===== src/rtl/framebuffer_write.sv =====
`default_nettype none
// ============================================================================
//  Module   : framebuffer_write
//  Purpose  : Writes the received byte stream sequentially into framebuffer
//             RAM port A (ascending addresses, arrival order). One frame is
//             FRAME_BYTES bytes. frame_start arms or restarts a frame at
//             address 0.
//  Revision : 1.0 - initial release
//
//  Optional feature macro: FB_WRITE_TIMEOUT_EN
//    defined   -> an inter-byte gap counter abandons a stalled frame after
//                 TIMEOUT_CYCLES idle cycles (frame_abort pulse, back to IDLE)
//    undefined -> LOAD waits indefinitely for bytes
//
//  Ports:
//    clk_in          in   1   system clock, rising edge
//    reset           in   1   synchronous active-high reset
//    frame_start     in   1   pulse: arm a new frame at address 0
//    byte_data       in   8   received byte
//    byte_valid      in   1   byte_data valid this cycle
//    byte_ready      out  1   block accepts a byte this cycle
//    ram_data        out  8   RAM port A DataIn
//    ram_address     out  12  RAM port A Address
//    ram_clk_enable  out  1   RAM port A ClockEn
//    ram_write       out  1   RAM port A Wr
//    busy            out  1   a frame is being loaded
//    frame_done      out  1   pulse in the cycle of the last write strobe
//    frame_abort     out  1   pulse when a frame is abandoned
// ============================================================================
module framebuffer_write #(
  parameter int                         ADDR_WIDTH     = 12,
  parameter int                         DATA_WIDTH     = 8,
  parameter int                         FRAME_BYTES    = 4096,
  parameter int                         TIMEOUT_WIDTH  = 20,
  parameter logic [TIMEOUT_WIDTH-1:0]   TIMEOUT_CYCLES = 20'd1000000
) (
  input  logic                  clk_in,
  input  logic                  reset,
  input  logic                  frame_start,
  input  logic [DATA_WIDTH-1:0] byte_data,
  input  logic                  byte_valid,
  output logic                  byte_ready,
  output logic [DATA_WIDTH-1:0] ram_data,
  output logic [ADDR_WIDTH-1:0] ram_address,
  output logic                  ram_clk_enable,
  output logic                  ram_write,
  output logic                  busy,
  output logic                  frame_done,
  output logic                  frame_abort
);

  localparam logic [ADDR_WIDTH-1:0] c_LAST_ADDR = ADDR_WIDTH'(FRAME_BYTES - 1);

  typedef enum logic [1:0] {
    ST_IDLE = 2'd0,
    ST_LOAD = 2'd1,
    ST_DONE = 2'd2
  } state_t;

  state_t                r_state;
  logic [ADDR_WIDTH-1:0] r_addr;
  logic [DATA_WIDTH-1:0] r_ram_data;
  logic [ADDR_WIDTH-1:0] r_ram_address;
  logic                  r_ram_write;
  logic                  r_frame_done;
  logic                  r_frame_abort;

  logic w_accept;
  logic w_last;

  // A byte presented together with frame_start belongs to the abandoned
  // frame, so it is never accepted.
  assign w_accept = (r_state == ST_LOAD) && byte_valid && !frame_start;
  assign w_last   = (r_addr == c_LAST_ADDR);

`ifdef FB_WRITE_TIMEOUT_EN
  localparam logic [TIMEOUT_WIDTH-1:0] c_TIMEOUT_LAST = TIMEOUT_CYCLES - TIMEOUT_WIDTH'(1);
  logic [TIMEOUT_WIDTH-1:0] r_gap;
  logic                     w_timeout;
  assign w_timeout = (r_gap == c_TIMEOUT_LAST);
`else
  // Timeout parameters are only consumed by the optional gap counter.
  logic [TIMEOUT_WIDTH-1:0] w_unused_timeout;
  assign w_unused_timeout = TIMEOUT_CYCLES;
`endif

  always_ff @(posedge clk_in) begin
    if (reset) begin
      r_state       <= ST_IDLE;
      r_addr        <= '0;
      r_ram_data    <= '0;
      r_ram_address <= '0;
      r_ram_write   <= 1'b0;
      r_frame_done  <= 1'b0;
      r_frame_abort <= 1'b0;
`ifdef FB_WRITE_TIMEOUT_EN
      r_gap         <= '0;
`endif
    end else begin
      // Strobes are one-cycle pulses; data/address hold between writes.
      r_ram_write   <= w_accept;
      r_frame_done  <= 1'b0;
      r_frame_abort <= 1'b0;
      if (w_accept) begin
        r_ram_data    <= byte_data;
        r_ram_address <= r_addr;
      end

      case (r_state)
        ST_IDLE: begin
          if (frame_start) begin
            r_state <= ST_LOAD;
            r_addr  <= '0;
          end
        end
        ST_LOAD: begin
          if (frame_start) begin
            r_addr        <= '0;
            r_frame_abort <= 1'b1;
          end else if (w_accept) begin
            // The counter parks on the last address; only frame_start reloads it.
            if (w_last) begin
              r_state      <= ST_DONE;
              r_frame_done <= 1'b1;
            end else begin
              r_addr <= r_addr + ADDR_WIDTH'(1);
            end
          end
`ifdef FB_WRITE_TIMEOUT_EN
          else if (w_timeout) begin
            r_state       <= ST_IDLE;
            r_frame_abort <= 1'b1;
          end
`endif
        end
        ST_DONE: begin
          if (frame_start) begin
            r_state <= ST_LOAD;
            r_addr  <= '0;
          end else begin
            r_state <= ST_IDLE;
          end
        end
        default: r_state <= ST_IDLE;
      endcase

`ifdef FB_WRITE_TIMEOUT_EN
      if ((r_state != ST_LOAD) || frame_start || w_accept || w_timeout) begin
        r_gap <= '0;
      end else begin
        r_gap <= r_gap + TIMEOUT_WIDTH'(1);
      end
`endif
    end
  end

  // Status flags decode the state register directly, so they are glitch-free.
  assign byte_ready     = (r_state == ST_LOAD);
  assign busy           = (r_state != ST_IDLE);
  assign ram_data       = r_ram_data;
  assign ram_address    = r_ram_address;
  assign ram_write      = r_ram_write;
  assign ram_clk_enable = r_ram_write;
  assign frame_done     = r_frame_done;
  assign frame_abort    = r_frame_abort;

endmodule
`default_nettype wire


===== config.mk =====
export PLATFORM = asap7
export DESIGN_NAME = framebuffer_write
export DESIGN_NICKNAME = d
export VERILOG_FILES = /design/src/rtl/framebuffer_write.sv
export SDC_FILE = /design/constraint.sdc
export NUM_CORES = 1
export LEC_CHECK = 0
export BUFFER_PORTS_ARGS = -buffer_cell BUFx2_ASAP7_75t_R
export CAP_MARGIN = 20
export CORE_MARGIN = 1
export CORE_UTILIZATION = 40
export CORNER = TC
export DETAILED_ROUTE_END_ITERATION = 12
export PLACE_DENSITY = 0.7
export REMOVE_ABC_BUFFERS = 1
export SYNTH_ARGS = -nofsm -noshare
export SYNTH_HDL_FRONTEND = slang
export SYNTH_SLANG_ARGS = --single-unit

===== constraint.sdc =====
# times in ps, capacitances in fF
create_clock -name clk_in -period 300 [get_ports clk_in]
set_input_delay 90 -clock clk_in [delete_from_list [all_inputs] [get_ports clk_in]]
set_output_delay 90 -clock clk_in [all_outputs]
set_load 0.5 [all_outputs]

==> flow_summary.toml, run 1 <==
[routing]
m4_length_um = 32
dr.pass1.iters = 3
wl_m3_um = 192
m2Wirelength_um = 177
totalWireLength_um = 422
detail_route.vias_per_cell = 5.883
vias = 1759
final_antenna_net_count = 0
drt-wirelength-per-cell_um = 1.411
drc = 0
initialDrtViolationCount = 47

[clock_tree]
cts_resized = 0
clock_path_buffers = 2
worst_skew_pair.late_latency_ps = 52
cts-htree-levels = 2
clock_sinks = 37
ctsRootBufferMaster = "BUFx2"
postCtsSetupRepairBufs = 0
tritoncts.num_buffers = 5
postCtsHoldBufs = 0
clk_pin_slew_ps = 33
cts_tree = "built"

[timing]
worst_clock_skew_ps = 4.575
finalHoldViolations = 0
fin_crit_sh = 0.9437
finalSetupViolCount = 0
tns_ps = 0
slew-limit-headroom = 0.7441
period_needed_ps = 283.1
finalHoldWorstSlack_ps = 55.63
max_frequency_ghz = 3.532
rsz0062_at_grt = "false"
timing_max_transition_violations_final = 0
worst-slew-pin-transition_ps = 81.87

[worst_setup_path]
crit_chain = "INVx1, AND2x2, BUFx2"
worst_path_largest_cell_delay_ps = 69
regToRegStartpoint = "r_addr[4]$_SDFFE_PP0P_"
worst_path_max_delay_cell = "DFFHQNx1"
critical-path-top-delay-family = "flip-flops"
critPathMaxFanout = 5
crit_buf_inv = 2
worstPathArrival_ps = 193
critPathRequiredTime_ps = 210
critical_path.startpoint = "r_state[0]$_SDFFE_PP0P_"
criticalPathCategory = "reg -> out"
startpoint_type = "register"
critical_path.endpoint_type = "primary output"

[global_routing]
pin_count_of_the_biggest_net_entering_global_routing = 27
combined_global_route_utilization_of_all_metal_layers = 0.05694
overflow = 0
first_global_vias = 1708
first_pass_grt_wire_length_um = 729

[yosys]
yosys.area.top_type = "DFFHQNx1"
post_synth_most_frequent_cells = "INVx1 (43), DFFHQNx1 (37), OA211x2 (20), OR2x2 (17)"
share_of_the_synthesized_area_in_the_top_cell_type = 0.4381
ys.warnings.count = 1
synth.yosys.seq_area_share = 0.4381
yosys.cell_count.top_type = "INVx1"
avgSynthCellArea_um2 = 0.1225
synth_async_sr_flop_share = 0
ranking_of_synthesized_cells_by_area = "DFFHQNx1 (44%), OA211x2 (9.5%), INVx1 (7.6%), OR2x2 (6.0%), AO32x1 (3.8%)"
synthFlopType = "DFFHQNx1"
synth_cells = 201
netlist-cell-type-count = 24
ys_ff_latch = 37
netlist_area_um2 = 24.63

[floorplanning]
placement_rows = 28
core_um2 = 58.79
dieHeight_um = 9.846
initial_utilization = 0.4189
horizontal_die_dimension_um = 9.846
io_pins = 38
die_area_um2 = 96.94

[finish]
share_of_post_route_cells_with_drive_strength_above_1 = 0.4403
post_layout_net_count = 255
diodes = 0
final_instance_count_without_filler_cells = 299
share_of_the_core_filled_with_cells_in_the_final_layout = 0.5025
synthToLayoutAreaGrowth_pct = 19.95

[outcome]
outcome = "finished, final reports clean"

[pwr]
static-leakage-power_nw = 27.38
cellPowerDensity_mw_per_mm2 = 8687
ir_worst_vdd_v = 0.002033
fin_total_pwr_mw = 0.2566

[min_path]
timing.hold.worst.class = "in -> reg"
min_from = "frame_start"

[placed_design]
io_buffer_count = 37
placedCellCount = 292
place_congestion = 0.4976
dp.final_hpwl_um = 314.3

[job]
maxCapViolCount = 0
==> state kept, by name, summed over array words and instances (netlist names) <==
signal / flops
frame_abort: 1
frame_done: 1
r_addr: 12
r_state: 2
ram_address: 12
ram_clk_enable: 1
ram_data: 8
==> stage by stage <==
| step | worst slack [ps] | cell area, µm² |
|---|---|---|
| after floorplan | -25.52 | 23.49 |
| after global placement | 20.98 | 28.99 |
| after detailed placement | 17.58 | 28.99 |
| after CTS | 15.21 | 29.54 |
| after global routing | 5.509 | 29.54 |
| final | 16.89 | 29.54 |
==> worst paths after layout <==
check                                end  slack (ps)  cells after the start
min               frame_abort$_SDFF_PP0_          56                      2
max reg2reg       r_addr[9]$_SDFFE_PP0P_          24                      5
min reg2reg  ram_address[0]$_SDFFE_PP0P_          74                      2
max                           byte_ready          17                      3
==> per-layer routing <==
| layer | vias to the layer above | track usage | share of wire |
|---|---|---|---|
| M7 | - | 0 | 0 |
| M3 | 86 | 0.1071 | 0.45 |
| M4 | 23 | 0.02289 | 0.076 |
| M1 | 753 | - | - |
| M6 | 0 | 0 | 0 |
| M2 | 897 | 0.1265 | 0.42 |
| M5 | 0 | 0.02212 | 0.045 |
==> worst reg2reg max path, stage by stage (launching register included) <==
cell and delay, ps:
DFFHQNx1 64, OR5x1 60, NOR2x1 21, AO221x1 62, OA21x2 38, OA21x2 21
==> placed cells by master (no fill, tap or decap), drive strengths merged <==
cell type  Yosys  routed
AND5           1       1
OR2           17      17
OA211         20      20
NOR3           3       3
AO221          2       2
AND3           6       6
AO21          10      10
OR3            6       6
OR5            2       2
NOR2           5       5
AND4           4       4
OR4            3       3
DFFHQN        37      37
BUF           14      56
AO32           8       8
OA21           8       8
INV           44      44
NAND2          8       8
AND2           3       3
==> cell type report <==
class,instances,area (µm²)
clock buffers,7,0.5540
fillers,317,29.25
repair buffers,49,3.864
well taps,56,1.633
inverters,44,1.939
multi-input cells,106,10.76
flip-flops and latches,37,10.79
==> kinds of logic after synthesis <==
kind of cell	after synthesis	share of synthesized area
buffers and inverters	58	0.1249
AOI/OAI and AO/OA	48	0.2131
and+or+nand+nor	58	0.2238
DFF	37	0.4381
==> power by group <==
| part | internal (mW) | leakage, nW | switching (mW) |
|---|---|---|---|
| Clock | 0.0264 | 0.546 | 0.0453 |
| Combinational | 0.0187 | 18.7 | 0.0146 |
| Sequential | 0.150 | 8.17 | 0.00140 |
Note: power is estimated with default switching activity, not from simulation.
==> run 2, diff against run 1 <==
clock period = 299 ps   (was 300 ps; I/O delays follow)
==> run 2 against run 1 <==
Against the previous run: flip-flop and latch count unchanged; sequential power is essentially flat; wire length is 2.4% higher; first-iteration DRC count grew 43%; critical path depth stayed put; worst setup slack worse by 3.5 ps; count of clock-buffer cells in the layout did not move; clock skew grew 0.20 ps; combinational power barely moved.
==> flow_summary.toml, run 2 (synthesis results as in run 1) <==
[timing]
worst_clock_skew_ps = 4.774
max_frequency_ghz = 3.501
finalSetupViolCount = 0
fin_crit_sh = 0.9554
worst-slew-pin-transition_ps = 85.29
rsz0062_at_grt = "false"
timing_max_transition_violations_final = 0
tns_ps = 0
finalHoldViolations = 0
period_needed_ps = 285.7
slew-limit-headroom = 0.7335

[floorplanning]
die_area_um2 = 96.94
horizontal_die_dimension_um = 9.846
initial_utilization = 0.4189
io_pins = 38
dieHeight_um = 9.846
placement_rows = 28
core_um2 = 58.79

[clock_tree]
cts_resized = 0
postCtsHoldBufs = 0
tritoncts.num_buffers = 5
clock_sinks = 37
cts-htree-levels = 2
ctsRootBufferMaster = "BUFx2"
cts_tree = "built"
postCtsSetupRepairBufs = 0
clock_path_buffers = 2
clk_pin_slew_ps = 32
worst_skew_pair.late_latency_ps = 52

[routing]
drt-wirelength-per-cell_um = 1.440
final_antenna_net_count = 0
drc = 0
dr.pass1.iters = 4
vias = 1781
initialDrtViolationCount = 67
totalWireLength_um = 432
detail_route.vias_per_cell = 5.937

[pwr]
switching_share = 0.2384
internal_power_mw = 0.1959
ir_worst_vdd_v = 0.001617
cellPowerDensity_mw_per_mm2 = 8685
static-leakage-power_nw = 27.59
power.share.sequential = 0.591
clkPwrFrac = 0.278
power.net_switching_mw = 0.06135
comb_power_share = 0.131

[finish]
final_instance_count_without_filler_cells = 300
share_of_the_core_filled_with_cells_in_the_final_layout = 0.5040
layout_common_cells = "INVx1 (43), BUFx2 (43), DFFHQNx1 (37)"
share_of_post_route_cells_with_drive_strength_above_1 = 0.4426
post_layout_net_count = 256
diodes = 0
synthToLayoutAreaGrowth_pct = 20.31

[placed_design]
placedCellCount = 293
place_congestion = 0.4977
dp.final_hpwl_um = 321.2
io_buffer_count = 37

[global_routing]
first_global_vias = 1633
combined_global_route_utilization_of_all_metal_layers = 0.05624
first_pass_grt_wire_length_um = 712
overflow = 0
pin_count_of_the_biggest_net_entering_global_routing = 27

[worst_setup_path]
critPathRequiredTime_ps = 209
worst_path_largest_cell_delay_ps = 70
criticalPathCategory = "reg -> out"
crit_buf_inv = 2
worstPathArrival_ps = 196
worst_path_max_delay_cell = "DFFHQNx1"
endpoint = "byte_ready"
regToRegStartpoint = "r_addr[4]$_SDFFE_PP0P_"
crit_chain = "INVx1, AND2x2, BUFx2"
r2r_cells = 5
critical-path-top-delay-family = "flip-flops"
reg_to_reg_end = "r_addr[7]$_SDFFE_PP0P_"
worst-r2r-setup-slack_ps = 21
startpoint_type = "register"
critical_path.endpoint_type = "primary output"
critPathMaxFanout = 5
stages_on_worst_setup_path = 3
critical_path.startpoint = "r_state[0]$_SDFFE_PP0P_"

[min_path]
timing.hold.worst.class = "in -> reg"

[job]
maxCapViolCount = 0

[outcome]
outcome = "finished, final reports clean"
-- run 2: power by group through the flow --
| stage | clock network (mW) | logic (mW) | registers, mW |
|---|---|---|---|
| final | 0.0715 | 0.0336 | 0.152 |
| after floorplan | 0 | 0.0212 | 0.159 |
| after detailed placement | 0 | 0.0338 | 0.159 |
| after CTS | 0.0733 | 0.0339 | 0.152 |
| after global routing | 0.0766 | 0.0357 | 0.152 |
| after global placement | 0 | 0.0335 | 0.159 |
-- run 2: cell type report --
type	instances	area, µm²
inverter	44	1.939
multi-input combinational	106	10.76
fill	322	29.16
sequential	37	10.79
clock buffer	7	0.5540
tap	56	1.633
timing repair buffer	50	3.951
-- run 2: metrics by stage --
step	worst slack [ps]	power, mW	instance area [µm²]	hold slack [ps]
4_1_cts	13.00	0.2594	29.63	54.52
2_1_floorplan	-26.22	0.1799	23.49	72.18
3_3_place_gp	19.83	0.1922	29.07	75.68
6_report	13.34	0.2573	29.63	56.05
5_1_grt	2.897	0.2647	29.63	53.00
3_5_place_dp	15.85	0.1925	29.07	74.72
-- run 2: how the worst min path moves through the flow --
stage | startpoint | endpoint | slack [ps] | cells past startpoint
5_1_grt | frame_start | frame_abort$_SDFF_PP0_ | 53 | 2
6_report | frame_start | frame_abort$_SDFF_PP0_ | 56 | 2
4_1_cts | frame_start | frame_abort$_SDFF_PP0_ | 55 | 2
2_1_floorplan | ram_address[0]$_SDFFE_PP0P_ | ram_address[0]$_SDFFE_PP0P_ | 72 | 2
3_5_place_dp | ram_address[0]$_SDFFE_PP0P_ | ram_address[0]$_SDFFE_PP0P_ | 75 | 2
3_3_place_gp | ram_address[8]$_SDFFE_PP0P_ | ram_address[8]$_SDFFE_PP0P_ | 76 | 2
-- run 2: per-layer routing --
layer,vias to the layer above,track usage,routed length [µm]
M7,-,0,0
M6,0,0,0
M5,0,0.02298,19
M4,24,0.02081,28
M3,74,0.1007,195
M2,928,0.1313,188
M1,755,-,-
-- run 2: worst register-to-register path: cells and delay by family, from the launching register on --
family	cells	stage delay (ps)
flops	1	65
compound gates	3	122
simple gates	2	80
==> run 3, diff against run 2 <==
ABC_AREA = 1   (was not set)
CORE_ASPECT_RATIO = 1.5   (was not set)
==> run 3 against run 2 <==
Against the previous run: maximum frequency shrank 0.60%; sequential share of layout area shrank 3.8 points; utilization shrank 1.4 points; die area grew 11%; largest cell class is now multi-input gates; highest routed layer unchanged.
==> flow_summary.toml, run 3 <==
[outcome]
outcome = "finished, final reports clean"

[yosys]
ys_ff_latch = 37
netlist-cell-type-count = 21
synthFlopType = "DFFHQNx1"
post_synth_most_frequent_cells = "INVx1 (46), OA21x2 (41), DFFHQNx1 (37), NAND2x1 (25), AOI21x1 (17)"
yosys.cell_count.top_type = "INVx1"
yosys.area.top_type = "DFFHQNx1"
synth_compound_area_frac = 0.2633
synth_cells = 228
synth_comb_area_leader = "compound AO/OA/AOI/OAI gates"
synth_xor_xnor_area_share = 0.01156
avgSynthCellArea_um2 = 0.1217
ranking_of_synthesized_cells_by_area = "DFFHQNx1 (39%), OA21x2 (15%), NAND2x1 (7.9%), INVx1 (7.3%), AOI21x1 (7.1%)"
synth.yosys.seq_area_share = 0.3889
synth_async_sr_flop_share = 0
synthAdderAreaFrac = 0
share_of_the_synthesized_area_in_the_top_cell_type = 0.3889
netlist_area_um2 = 27.75
post_synth_and_or_nand_nor_area_fraction = 0.2212
ys.warnings.count = 1

[finish]
seq_area_um2 = 10.79
layout_commonest_cell = "INVx1"
synthToLayoutAreaGrowth_pct = 19.18
final_instance_count_without_filler_cells = 345
diodes = 0
post_layout_net_count = 282
fill_cells = 378
share_of_post_route_cells_with_drive_strength_above_1 = 0.4059
layout_common_cells = "INVx1 (46), BUFx2 (42), OA21x2 (41)"
multiInputGateArea_um2 = 13.76

[floorplanning]
placement_rows = 37
initial_utilization = 0.4115
dieHeight_um = 12.20
core_um2 = 67.43
die_area_um2 = 107.4
horizontal_die_dimension_um = 8.800
io_pins = 38

[clock_tree]
clock_path_buffers = 2
worst_skew_pair.late_latency_ps = 53
clock_sinks = 37
ctsRootBufferMaster = "BUFx2"
cts_tree = "built"
cts-htree-levels = 2
clk_pin_slew_ps = 32
cts_resized = 0
tritoncts.num_buffers = 5

[timing]
rsz0062_at_grt = "false"
tns_ps = 0
finalHoldViolations = 0
timing_max_transition_violations_final = 0
worst-slew-pin-transition_ps = 123.7
finalSetupViolCount = 0
fin_crit_sh = 0.9612
worst_clock_skew_ps = 4.885
slew-limit-headroom = 0.6135
max_frequency_ghz = 3.480
period_needed_ps = 287.4

[pwr]
cellPowerDensity_mw_per_mm2 = 8612
static-leakage-power_nw = 30.18
ir_worst_vdd_v = 0.002067

[job]
maxCapViolCount = 0

[global_routing]
first_global_vias = 1867
combined_global_route_utilization_of_all_metal_layers = 0.05580
first_pass_grt_wire_length_um = 768
pin_count_of_the_biggest_net_entering_global_routing = 30
overflow = 0

[worst_setup_path]
criticalPathCategory = "reg -> out"
critical_path.endpoint_type = "primary output"
startpoint_type = "register"
worstPathArrival_ps = 198
critPathMaxFanout = 4
critPathRequiredTime_ps = 209

[routing]
detail_route.vias_per_cell = 5.307
drc = 0
drt-wirelength-per-cell_um = 1.307
dr.pass1.iters = 2
totalWireLength_um = 451
vias = 1831
initialDrtViolationCount = 32
final_antenna_net_count = 0

[placed_design]
place_congestion = 0.4852
dp.final_hpwl_um = 347.7
io_buffer_count = 37
placedCellCount = 336

[min_path]
timing.hold.worst.class = "reg -> reg"
run 3: per-layer routing:
metal	track usage	vias up	wire (µm)
M1	-	790	-
M2	0.1014	953	165
M3	0.1189	58	230
M4	0.01884	30	26
M5	0.03349	0	29
M6	0	0	0
M7	0	-	0
run 3: repair_timing:
action	CTS	global route
endpoints found under the setup margin	1	0
setup buffers	1	0
hold buffers	0	0
run 3: cell families (layout without fill, tap and decap cells):
logic type	count (synthesis)	count (layout)
DFF	37	37
AOI/OAI and AO/OA	68	68
and+or+nand+nor	63	63
xor gates and xnor gates	2	2
buffers and inverters	58	101
run 3: area by class of cell:
| type | count | area share |
|---|---|---|
| Timing Repair Buffer | 46 | 0.1054 |
| Clock buffer | 8 | 0.02425 |
| Sequential cell | 37 | 0.3263 |
| Inverter | 47 | 0.06261 |
| Tap cell | 74 | 0.06526 |
| Multi-Input combinational cell | 133 | 0.4162 |
run 3: through the flow:
stage               utilization  power (mW)  hold slack, ps  setup WS, ps  cell area (µm²)
floorplan                     -      0.1862           51.39         32.31            26.62
global placement         0.4772      0.1998           52.61         27.68            32.18
detailed placement       0.4772      0.2001           53.05         23.89            32.18
CTS                      0.4904      0.2871           51.44         9.103            33.07
global route             0.4904      0.2929           48.69        0.8125            33.07
finish                   0.4904      0.2848           51.58         11.62            33.07
run 3: final timing paths:
kind,startpoint,to,slack [ps],cells past startpoint
hold reg to reg,r_addr[11]$_SDFFE_PP0P_,r_addr[11]$_SDFFE_PP0P_,52,1
hold / removal,r_addr[11]$_SDFFE_PP0P_,r_addr[11]$_SDFFE_PP0P_,52,1
setup / recovery,r_state[1]$_SDFFE_PP0P_,byte_ready,12,3
setup reg to reg,r_addr[1]$_SDFFE_PP0P_,r_addr[10]$_SDFFE_PP0P_,27,7
run 3: critical path: stages (launching register included):
cell,delay (ps)
DFFHQNx1,68
NAND2x1,37
INVx1,18
BUFx2,22
run 3: report_power, final:
part	internal, mW	leakage (nW)	switching (mW)
logic	0.0181	21.1	0.0221
clock network	0.0430	0.921	0.0482
registers	0.152	8.17	0.00179
total	0.213	30.2	0.0721
